[config.mk]
export PLATFORM = asap7
export DESIGN_NAME = jtsbaskt_sndlatch
export DESIGN_NICKNAME = d
export VERILOG_FILES = /design/src/rtl/jtsbaskt_sndlatch.sv
export SDC_FILE = /design/constraint.sdc
export NUM_CORES = 1
export LEC_CHECK = 0
export ABC_AREA = 1
export BUFFER_PORTS_ARGS = -buffer_cell BUFx3_ASAP7_75t_R
export CAP_MARGIN = 10
export CORE_MARGIN = 1.5
export CORE_UTILIZATION = 51
export CORNER = BC
export DETAILED_ROUTE_END_ITERATION = 16
export PLACE_DENSITY = 0.82
export RECOVER_POWER = 100
export SYNTH_ARGS = -nofsm -noshare
export SYNTH_HDL_FRONTEND = slang
export SYNTH_SLANG_ARGS = --single-unit
[constraint.sdc]
# times in ps, capacitances in fF
create_clock -name clk -period 345 [get_ports clk]
set_clock_uncertainty 20 [all_clocks]
set_input_delay 34.5 -clock clk [delete_from_list [all_inputs] [get_ports clk]]
set_output_delay 34.5 -clock clk [all_outputs]
set_load 2 [all_outputs]
[src/rtl/jtsbaskt_sndlatch.sv]
// jtsbaskt_sndlatch
// Sound-side end of the main-CPU -> sound-CPU command channel (Super Basketball).
// Captures command bytes written by the main 6809 and raises a held interrupt
// to the sound Z80 that stays asserted until the Z80 acknowledges it. Also
// provides the free-running Konami sound timer that the Z80 polls for tempo.
// Both CPUs run from clk through their own clock enables, so every strobe
// is qualified by the matching enable.
//
// Ports
//   rst          sync active-high reset
//   clk          24 MHz system clock
//   main_cen     main CPU bus-cycle enable
//   main_rnw     main CPU read/not-write
//   main_dout    main CPU write data
//   snd_data_cs  main CPU select: command latch
//   snd_on_cs    main CPU select: trigger register (bit 0)
//   snd_cen      Z80 clock enable
//   snd_latch_cs Z80 read strobe for the command latch
//   snd_m1_n     Z80 M1 (active low)
//   snd_iorq_n   Z80 IORQ (active low)
//   snd_int_n    Z80 INT (active low, held until acknowledged)
//   latch_dout   latched command byte
//   timer_dout   {4'b0, timer count}
//   pending      latch written and not yet read by the Z80
module jtsbaskt_sndlatch #(
  parameter int PRESCALE_W = 10
)(
  input  logic       rst,
  input  logic       clk,
  input  logic       main_cen,
  input  logic       main_rnw,
  input  logic [7:0] main_dout,
  input  logic       snd_data_cs,
  input  logic       snd_on_cs,
  input  logic       snd_cen,
  input  logic       snd_latch_cs,
  input  logic       snd_m1_n,
  input  logic       snd_iorq_n,
  output logic       snd_int_n,
  output logic [7:0] latch_dout,
  output logic [7:0] timer_dout,
  output logic       pending
);

  localparam logic [PRESCALE_W-1:0] PRE_ONE = 1;

  logic                  w_wr;
  logic                  w_latch_wr;
  logic                  w_on_wr;
  logic                  w_trig;
  logic                  w_ack;
  logic                  w_consume;
  logic                  w_pre_wrap;

  logic [7:0]            r_latch;
  logic                  r_pending;
  logic                  r_on;
  logic                  r_int_n;
  logic [PRESCALE_W-1:0] r_pre;
  logic [3:0]            r_cnt;

  assign w_wr       = main_cen & ~main_rnw;
  assign w_latch_wr = w_wr & snd_data_cs;
  assign w_on_wr    = w_wr & snd_on_cs;
  // Only a 0->1 transition of the trigger bit fires the interrupt.
  assign w_trig     = w_on_wr & ~r_on & main_dout[0];
  // Interrupt acknowledge cycle: M1 and IORQ low together.
  assign w_ack      = snd_cen & ~snd_m1_n & ~snd_iorq_n;
  assign w_consume  = snd_cen & snd_latch_cs;
  assign w_pre_wrap = snd_cen & (&r_pre);

  // Command latch. A write in the same clk as a Z80 read keeps pending set,
  // so a byte arriving during a read is never lost.
  always_ff @(posedge clk) begin
    if (rst) begin
      r_latch   <= 8'd0;
      r_pending <= 1'b0;
    end else begin
      if (w_latch_wr) begin
        r_latch   <= main_dout;
        r_pending <= 1'b1;
      end else if (w_consume) begin
        r_pending <= 1'b0;
      end
    end
  end

  // Trigger edge detector and held interrupt. A trigger beats a coincident
  // acknowledge so a fresh request is not swallowed.
  always_ff @(posedge clk) begin
    if (rst) begin
      r_on    <= 1'b0;
      r_int_n <= 1'b1;
    end else begin
      if (w_on_wr) r_on <= main_dout[0];
      if (w_trig)
        r_int_n <= 1'b0;
      else if (w_ack)
        r_int_n <= 1'b1;
    end
  end

  // Sound timer: prescaler wraps every 2^PRESCALE_W snd_cen pulses and
  // advances the 4-bit count on the wrapping pulse.
  always_ff @(posedge clk) begin
    if (rst) begin
      r_pre <= '0;
      r_cnt <= 4'd0;
    end else if (snd_cen) begin
      r_pre <= r_pre + PRE_ONE;
      if (w_pre_wrap) r_cnt <= r_cnt + 4'd1;
    end
  end

  assign snd_int_n  = r_int_n;
  assign latch_dout = r_latch;
  assign pending    = r_pending;
  assign timer_dout = {4'b0000, r_cnt};

endmodule

==> results of run 1 <==
power breakdown:
group          switching, mW  leakage [nW]  internal (mW)
logic                 0.0138          8.77         0.0127
registers            0.00195          4.06          0.112
clock network         0.0328         0.174         0.0156
final cells by class:
| cell class | instances | area (sq um) |
|---|---|---|
| multi-input cells | 84 | 9.30 |
| tie cells | 4 | 0.175 |
| fillers | 209 | 13.6 |
| well taps | 44 | 1.28 |
| repair buffers | 35 | 2.77 |
| clock buffers | 4 | 0.292 |
| inverters | 35 | 1.57 |
| flip-flops and latches | 25 | 7.29 |
state kept, by name (all words and copies together), names as in the netlist:
register / count
snd_int_n: 1
r_pre: 10
r_cnt: 4
r_on: 1
latch_dout: 8
pending: 1
final timing paths:
| path | start | end | slack, ps |
|---|---|---|---|
| worst max-delay path | r_pre[0] | r_pre[8] | 159 |
| worst min-delay path | main_dout[0] | r_on | 2 |
| worst max register to register | r_pre[0] | r_pre[8] | 159 |
| worst min register to register | r_pre[7] | r_pre[7] | 18 |
routing by layer:
layer / routed length (um) / track usage (%) / vias to the layer above / part of all wire, %
M5: 17 / 2.22 / 0 / 5.3
M7: 0 / 0 / - / 0
M1: - / - / 533 / -
M4: 34 / 3.14 / 27 / 11
M6: 0 / 0 / 0 / 0
M2: 113 / 8.74 / 641 / 35
M3: 154 / 9.79 / 57 / 48
kinds of logic (layout without fill, tap and decap cells):
kind of cell           count (synthesis)  after routing  share of synthesized area, %
other                                  1              4                         0.226
XOR/XNOR                               2              2                          1.65
flip-flops                            25             25                          37.6
AND/OR/NAND/NOR                       51             51                          29.5
AO/OA/AOI/OAI                         31             31                          18.1
buffers and inverters                 44             74                          12.9
metrics by stage:
| stage | hold slack, ps | util (%) | std cells |
|---|---|---|---|
| 2_1_floorplan | 15.5 | - | 157 |
| 3_3_place_gp | 16.4 | 62.4 | 223 |
| 3_5_place_dp | 17.0 | 62.4 | 223 |
| 4_1_cts | 2.27 | 64.0 | 231 |
| 5_1_grt | 1.25 | 62.6 | 231 |
| 6_report | 2.35 | 62.6 | 231 |
synthesized netlist by cell type, drive strengths merged:
master  number  area share (%)
AND2         2            0.90
OA211        8             4.8
INV         35             8.3
DFFHQN      25              38
OA31         1             1.1
TIELO        1            0.23
NAND3        5             4.8
AO21         6             2.7
NOR2        16             9.3
AND3         8             3.8
OAI21        7             4.2
NOR3         2             1.7
XOR2         2             1.7
BUF          9             4.7
NAND2       18             9.0
AOI21        7             4.2
OA21         2             1.1
worst reg2reg max path: cells and delay by family, from the launching register on:
kind,cells,stage delay [ps]
buffers and inverters,1,20
flip-flops,1,52
AND/OR/NAND/NOR,4,86
placed cells by master (no fill, tap or decap):
cell type	n
XOR2x2	2
NOR2x2	6
AND3x1	6
NAND2x1	16
BUFx3	15
BUFx2	24
NAND2x2	2
NOR3x1	2
OA21x2	2
INVx4	1
NAND3x1	5
AO21x1	6
AOI21x1	7
NOR2x1	10
TIELOx1	4
INVx1	34
OA211x2	8
AND3x2	2
OA31x2	1
DFFHQNx1	25
AND2x2	2
OAI21x1	7
==> run_results.csv, run 1 <==
group,metric,value,unit
logic_synthesis,ys_seq_elements,25,
timing,tightest_slew,98.3,ps
detailed_routing,route.detailed.drc,0,
cells_and_area,nets,206,
place,place_area,22.6,sq um
power,peakVddDrop,2.39,mV
place,gp_congestion,0.485,
die,die_area,84.0,sq um
detailed_routing,drt_iter0_drc,24,
power,p_total,189,uW
detailed_routing,routed_wl,319,um
grt,grt_pass1_wl,546,um
min_path,hold_class,"in2reg",
worst_setup_path,rr_worst_depth,5,
worst_setup_path,critPathBufInv,1,
grt,grt_overflow,0,
die,core,36.2,sq um
worst_setup_path,crit_required,353,ps
logic_synthesis,synth.cell_area,19.4,sq um
detailed_routing,ant_nets,0,
worst_setup_path,cp_slowest_cell,"DFFHQNx1",
timing,setup_violations,0,
worst_setup_path,cp-end-kind,"flip-flop",
detailed_routing,drt-wirelength-per-cell,1.38,um
timing,slew_viol_final,0,
detailed_routing,vias,1258,
timing,fin_ws,159,ps
die,fp.dieH,9.17,um
clock_network,post-cts-setup-buffers,0,
worst_setup_path,cp_num_cells,5,
job,cap_violations,0,
timing,timing_hold_violations_final,0,
detailed_routing,avgViaCountPerCell,5.45,
die,fp.dieW,9.17,um
die,row_count,22,
timing,period_share,54.0,%
timing,slew_headroom,69.3,%
clock_network,clk_pin_slew,30,ps
clock_network,cts_tree,"built",
grt,groute.usage.overall,4.88,%
clock_network,clock_latency,36,ps
worst_setup_path,startpoint_type,"flip-flop",
worst_setup_path,path_class,"reg2reg",
clock_network,cts-resized-gates,0,
timing,fin_tns_setup,0,ps
worst_setup_path,cp_max_fo,6,
clock_network,cts_buffers,3,
worst_setup_path,max_stage_delay,52,ps
logic_synthesis,seq_area_frac_synth,37.6,%
clock_network,cts_root_buf,"BUFx2",
logic_synthesis,synth_cell_types,25,
clock_network,cts_buffer_depth,2,
timing,fmax,5.37,GHz
die,ios,36,
timing,rsz0062_at_grt,"false",
place,place_hpwl,268,um
cells_and_area,postLayoutCellArea,22.7,sq um
worst_setup_path,crit_top_cell,"NAND3x1",
grt,grt_pass1_vias,1257,
cells_and_area,diodes,0,
clock_network,holdBufCountCts,4,
clock_network,clkSinkCount,25,
power,p_per_area,8350,nW/um^2
cells_and_area,layout-drive-gt1-share,34.8,%
worst_setup_path,crit_chain,"NOR2x2 -> NAND3x1 -> INVx1 -> NAND3x1 -> AND3x2",
cells_and_area,syn2layout_area_growth,17.0,%
clock_network,cts_max_level,1,
place,place_ws,167,ps
detailed_routing,drt_pass1_iterations,2,
logic_synthesis,ys_warn_count,1,
status,status,"complete, no violations",
die,start_util,53.5,%
worst_setup_path,cp_top_family,"simple AND/OR/NAND/NOR gates",
power,p_leak,13.0,nW
grt,grt_max_degree,19,
timing,layout_min_cycle_time,186,ps
logic_synthesis,synth_cells,154,
logic_synthesis,synth.avg_cell_area,0.126,sq um
worst_setup_path,worstPathArrival,195,ps
min_path,hold_depth,3,
place,io_buffers,31,
No activity file was read; power rests on OpenSTA's default activity.
==> run 2, diff against run 1 <==
==> constraint.sdc (replaced) <==
# times in ps, capacitances in fF
create_clock -name clk -period 180 [get_ports clk]
set_clock_uncertainty 20 [all_clocks]
set_input_delay 18 -clock clk [delete_from_list [all_inputs] [get_ports clk]]
set_output_delay 18 -clock clk [all_outputs]
set_load 2 [all_outputs]
==> run 2 against run 1 <==
Compared with the run above: count of clock-buffer cells in the layout did not move; non-clock buffer count rose by 26; routed wire length rose by 8.2%; register-to-register slack got worse by 150 ps; combinational power rose by 140%; cell count rose by 11%; core utilization rose by 7.2 points; final area rose by 11%; critical endpoint unchanged; largest cell class unchanged.
==> run_results.csv, run 2 (synthesized netlist as in run 1, its figures left out) <==
group,metric,value,unit
clock_network,cts_tree,"built",
timing,tightest_slew,54.0,ps
worst_setup_path,max_stage_delay,53,ps
die,core,36.2,sq um
cells_and_area,layout_common_cells,"BUFx2 (45), INVx1 (32), DFFHQNx1 (25), BUFx3 (19), NAND2x1 (15)",
die,die_area,84.0,sq um
worst_setup_path,cp_slowest_cell,"DFFHQNx1",
worst_setup_path,rr_worst_depth,5,
timing,timing_hold_violations_final,0,
timing,fmax,5.75,GHz
clock_network,cts-resized-gates,0,
cells_and_area,fill_cells,187,
die,fp.dieW,9.17,um
place,place_ws,7.74,ps
cells_and_area,nets,232,
timing,period_share,96.6,%
min_path,hold_class,"in2reg",
grt,grt_overflow,0,
clock_network,clk_pin_slew,34,ps
timing,slew_viol_final,0,
timing,rsz0062_at_grt,"false",
die,fp.dieH,9.17,um
power,p_per_area,17800,nW/um^2
power,p_leak,15.2,nW
worst_setup_path,r2r-end,"r_pre[8]",
clock_network,clock_latency,38,ps
place,place_hpwl,261,um
worst_setup_path,cp-end-kind,"flip-flop",
clock_network,cts_root_buf,"BUFx2",
cells_and_area,diodes,0,
die,row_count,22,
worst_setup_path,startpoint_type,"flip-flop",
detailed_routing,drt-wirelength-per-cell,1.34,um
detailed_routing,route.detailed.drc,0,
worst_setup_path,crit_required,190,ps
timing,fin_ws,6.15,ps
worst_setup_path,crit_chain,"NOR2x2 -> NAND2x2 -> INVx1 -> NAND3x1 -> AND3x2",
worst_setup_path,worstSetupEndpoint,"r_pre[8]",
die,ios,36,
detailed_routing,drt_iter0_drc,36,
timing,fin_tns_setup,0,ps
detailed_routing,ant_nets,0,
worst_setup_path,cp_num_cells,5,
detailed_routing,drt_pass1_iterations,2,
cells_and_area,final_common_cell,"BUFx2",
clock_network,post-cts-setup-buffers,0,
status,status,"complete, no violations",
clock_network,cts_buffers,3,
worst_setup_path,cp_max_fo,5,
clock_network,clkSinkCount,25,
detailed_routing,vias,1380,
timing,slew_headroom,83.1,%
cells_and_area,largest_register_ffs,10,
cells_and_area,postLayoutCellArea,25.3,sq um
worst_setup_path,critPathBufInv,1,
worst_setup_path,timing.critical_path.from,"r_pre[4]",
worst_setup_path,cp_top_family,"simple AND/OR/NAND/NOR gates",
worst_setup_path,r2r-start,"r_pre[4]",
place,place_area,23.1,sq um
grt,grt_max_degree,19,
clock_network,cts_buffer_depth,2,
grt,grt_pass1_wl,602,um
cells_and_area,layout-drive-gt1-share,45.1,%
timing,setup_violations,0,
cells_and_area,max_flop_register,"r_pre",
job,cap_violations,0,
timing,layout_min_cycle_time,174,ps
power,peakVddDrop,5.34,mV
clock_network,holdBufCountCts,25,
cells_and_area,syn2layout_area_growth,30.4,%
place,gp_congestion,0.507,
clock_network,cts_max_level,1,
die,start_util,53.5,%
place,io_buffers,31,
worst_setup_path,worst-r2r-setup-slack,6,ps
detailed_routing,routed_wl,345,um
worst_setup_path,path_class,"reg2reg",
detailed_routing,avgViaCountPerCell,5.37,
grt,groute.usage.overall,5.36,%
worst_setup_path,worstPathArrival,183,ps
grt,grt_pass1_vias,1412,
run 2: changes by cell type in the layout (fill, tap and decap cells not counted), sizes merged:
cell,delta
BUF,+26
run 2: worst min-delay path by stage:
stage | start | end | slack (ps) | depth (start not counted)
floorplan | snd_on_cs | r_on | 9 | 2
global placement | rst | r_cnt[2] | 11 | 2
detailed placement | rst | r_cnt[2] | 13 | 2
CTS | snd_cen | r_cnt[0] | 0.1 | 4
global route | snd_cen | r_cnt[2] | 0.05 | 4
finish | main_dout[2] | latch_dout[2] | 0.7 | 5
run 2: through the flow:
stage          instances  hold WS [ps]  utilization (%)  power (mW)
3_5_place_dp         228          12.5             63.6       0.281
5_1_grt              257        0.0479             69.8       0.459
4_1_cts              257         0.139             70.4       0.453
6_report             257         0.693             69.8       0.449
2_1_floorplan        157          8.97                -       0.264
3_3_place_gp         228          11.3             63.6       0.280
run 2: worst register-to-register path, stage by stage (launching register included):
cell and delay, ps:
DFFHQNx1 53, NOR2x2 17, NAND2x2 20, INVx1 14, NAND3x1 19, AND3x2 23
run 2: layout make-up:
class                      count  area, sq um  share of cell area (%)
sequential                    25         7.29                    28.8
tap                           44         1.28                    5.07
inverter                      35         1.60                    6.34
timing repair buffer          61         4.72                    18.7
clock buffer                   4        0.656                    2.60
multi-input combinational     84         9.55                    37.8
tie                            4        0.175                   0.692
run 2: routing by layer:
metal	GRT usage (%)	up-vias	wire, um
M1	-	584	-
M2	9.77	703	122
M3	11.5	70	175
M4	2.81	23	33
M5	1.87	0	14
M6	0	0	0
M7	0	-	0
run 2: where the power goes:
| part | internal, mW | total (mW) | switching, mW | leakage [nW] |
|---|---|---|---|---|
| combinational | 0.0327 | 0.0633 | 0.0306 | 10.5 |
| clock | 0.0971 | 0.167 | 0.0696 | 0.587 |
| sequential | 0.216 | 0.219 | 0.00356 | 4.06 |
| total | 0.345 | 0.449 | 0.104 | 15.2 |
==> run 3, diff against run 2 <==
--- a/config.mk
+++ b/config.mk
@@ -5,14 +5,13 @@
 export SDC_FILE = /design/constraint.sdc
 export NUM_CORES = 1
 export LEC_CHECK = 0
-export ABC_AREA = 1
 export BUFFER_PORTS_ARGS = -buffer_cell BUFx3_ASAP7_75t_R
 export CAP_MARGIN = 10
 export CORE_MARGIN = 1.5
 export CORE_UTILIZATION = 51
 export CORNER = BC
 export DETAILED_ROUTE_END_ITERATION = 16
-export PLACE_DENSITY = 0.82
+export PLACE_DENSITY = 0.84
 export RECOVER_POWER = 100
 export SYNTH_ARGS = -nofsm -noshare
 export SYNTH_HDL_FRONTEND = slang
==> run 3 against run 2 <==
Compared with the run above: the flow now finishes with violations (setup timing); final area down 8.0%; register-to-register slack worse by 9 ps; flip-flop and latch count unchanged; hold slack improved by 2.3 ps.
==> run_results.csv, run 3 <==
group,metric,value,unit
status,violations,"setup timing",
detailed_routing,avgViaCountPerCell,5.78,
min_path,min_to,"latch_dout[2]",
worst_setup_path,crit_required,191,ps
power,peakVddDrop,11.6,mV
detailed_routing,drt_pass1_iterations,4,
worst_setup_path,r2r-end,"r_cnt[0]",
die,row_count,20,
worst_setup_path,startpoint_type,"flip-flop",
logic_synthesis,synth_cell_types,24,
logic_synthesis,synth_cells,131,
clock_network,cts_max_level,1,
logic_synthesis,synth_flop_cell,"DFFHQNx1",
timing,layout_min_cycle_time,183,ps
clock_network,cts_root_buf,"BUFx2",
clock_network,cts_tree,"built",
power,swShare,24.9,%
power,p_leak,14.9,nW
die,fp.dieW,8.69,um
logic_synthesis,synth_top_area_share,44.2,%
detailed_routing,route.detailed.drc,0,
grt,grt_max_degree,18,
cells_and_area,nets,223,
logic_synthesis,synth.cell_area,16.5,sq um
place,place_inst,208,
power,p_int,281,uW
min_path,hold_class,"in2reg",
logic_synthesis,synthTopCellsByCount,"DFFHQNx1 (25), INVx1 (22), NAND2x1 (16)",
grt,grt_pass1_wl,596,um
cells_and_area,finalNonFillerCells,244,
die,die_area,75.4,sq um
power,p_switching,93.0,uW
worst_setup_path,worst-r2r-setup-slack,-3,ps
cells_and_area,syn2layout_area_growth,41.1,%
clock_network,clk_pin_slew,31,ps
logic_synthesis,seq_area_frac_synth,44.2,%
cells_and_area,largest_register_ffs,10,
worst_setup_path,cp-end-kind,"flip-flop",
cells_and_area,layout-drive-gt1-share,49.5,%
logic_synthesis,synth.avg_cell_area,0.126,sq um
place,gp_congestion,0.481,
power,clockPowerShare,24.7,%
timing,rsz0062_at_grt,"true",
clock_network,cts_buffers,3,
clock_network,cts_buffer_depth,2,
min_path,hold_start,"main_dout[2]",
worst_setup_path,cp_max_fo,5,
power,seqPwrFrac,59.1,%
timing,fin_ws,-3.11,ps
timing,fmax,5.46,GHz
cells_and_area,fill_cells,150,
timing,timing_hold_violations_final,0,
power,pwr-share-comb,16.3,%
place,place_hpwl,252,um
logic_synthesis,synth_area_leaders,"DFFHQNx1 (44%), OA211x2 (9.2%), NAND2x1 (8.5%), INVx1 (5.8%), BUFx2 (4.0%)",
cells_and_area,max_flop_register,"r_pre",
cells_and_area,layout_common_cells,"BUFx2 (53), BUFx3 (26), DFFHQNx1 (25), INVx1 (22), NAND2x1 (16)",
worst_setup_path,rr_worst_depth,5,
detailed_routing,routed_wl,365,um
timing,period_share,102,%
timing,setup_violations,3,
status,status,"finished, violations left",
logic_synthesis,ys_seq_elements,25,
detailed_routing,drt_iter0_drc,9,
clock_network,clkSinkCount,25,
die,fp.dieH,8.69,um
die,ios,36,
clock_network,clock_latency,36,ps
worst_setup_path,timing.critical_path.from,"r_pre[7]",
detailed_routing,ant_nets,0,
power,p_total,374,uW
grt,groute.usage.overall,5.96,%
die,start_util,53.9,%
power,p_per_area,16100,nW/um^2
worst_setup_path,worstPathArrival,195,ps
cells_and_area,diodes,0,
logic_synthesis,ys_warn_count,1,
timing,tightest_slew,54.2,ps
job,cap_violations,0,
timing,slew_viol_final,0,
grt,grt_pass1_vias,1330,
grt,grt_overflow,0,
detailed_routing,vias,1410,
min_path,hold_depth,4,
cells_and_area,final_common_cell,"BUFx2",
worst_setup_path,path_class,"reg2reg",
place,io_buffers,31,
logic_synthesis,yosysTopAreaCell,"DFFHQNx1",
logic_synthesis,ys_async_sr_fraction,0,%
worst_setup_path,r2r-start,"r_pre[7]",
timing,slew_headroom,83.1,%
logic_synthesis,synth_most_common_cell,"DFFHQNx1",
detailed_routing,drt-wirelength-per-cell,1.50,um
die,core,30.6,sq um
run 3: cell types whose count changed in the layout (fill, tap and decap cells not counted), sizes merged, moves of 3 or more:
cell   change
BUF       +14
NOR2      -14
INV       -13
OR3        +8
AOI21      -5
OA211      +5
NAND3      -4
OR4        +4
OR2        +3
run 3: power by group through the flow:
| stage | clock [mW] | sequential (mW) | combinational (mW) |
|---|---|---|---|
| 2_1_floorplan | 0 | 0.229 | 0.0283 |
| 3_3_place_gp | 0 | 0.229 | 0.0493 |
| 3_5_place_dp | 0 | 0.229 | 0.0498 |
| 4_1_cts | 0.0923 | 0.221 | 0.0638 |
| 5_1_grt | 0.0980 | 0.221 | 0.0638 |
| 6_report | 0.0923 | 0.221 | 0.0607 |
run 3: kinds of logic (layout without fill, tap and decap cells):
logic type	after synthesis	after routing	share of synthesized area (%)
buf+inv	31	101	9.81
simple gates	47	47	27.2
compound gates	26	26	17.5
other cells	1	4	0.265
flops	25	25	44.2
xor+xnor	1	1	0.973
run 3: timing repair:
action,in CTS,in global routing
endpoints found under the setup margin,2,2
hold buffers,29,0
gates resized for setup,0,0
hold endpoints to repair,16,0
pin swaps,1,4
setup buffers,0,3
run 3: worst max-delay path by stage:
| stage | end | slack (ps) | cells after the start |
|---|---|---|---|
| 3_5_place_dp | r_pre[8] | -7 | 4 |
| 5_1_grt | r_cnt[0] | -7 | 5 |
| 4_1_cts | r_cnt[2] | 0.5 | 4 |
| 2_1_floorplan | r_pre[8] | -20 | 4 |
| 6_report | r_cnt[0] | -3 | 5 |
| 3_3_place_gp | r_pre[8] | -6 | 4 |
run 3: cell type report:
| class | count | area, sq um | area share, % |
|---|---|---|---|
| multi-input combinational | 74 | 7.54 | 32.4 |
| sequential | 25 | 7.29 | 31.3 |
| timing repair buffer | 75 | 5.85 | 25.1 |
| tap | 40 | 1.17 | 5.01 |
| inverter | 22 | 0.962 | 4.14 |
| clock buffer | 4 | 0.292 | 1.25 |
| tie | 4 | 0.175 | 0.752 |
run 3: through the flow:
stage | cell area (sq um) | TNS, ps | utilization, % | hold slack [ps] | setup WS [ps]
2_1_floorplan | 16.6 | -55.5 | - | -7.27 | -19.6
3_3_place_gp | 21.0 | -11.5 | 68.4 | 5.37 | -6.37
3_5_place_dp | 21.0 | -12.7 | 68.4 | 5.71 | -6.94
4_1_cts | 23.4 | 0 | 76.3 | 2.01 | 0.544
5_1_grt | 23.3 | -25.7 | 76.0 | 1.62 | -7.37
6_report | 23.3 | -7.37 | 76.0 | 2.97 | -3.11
run 3: per-layer routing:
metal	track usage (%)	wire [um]	vias to the layer above
M7	0	0	-
M6	0	0	0
M1	-	-	578
M3	12.4	189	92
M4	1.49	23	25
M5	2.81	21	0
M2	12.3	130	715
run 3: critical path, cell delays in order, from the launching register on:
cell and delay (ps):
DFFHQNx1 42, OR4x1 30, OR5x2 40, BUFx3 17, OAI21x1 7, OA211x2 20
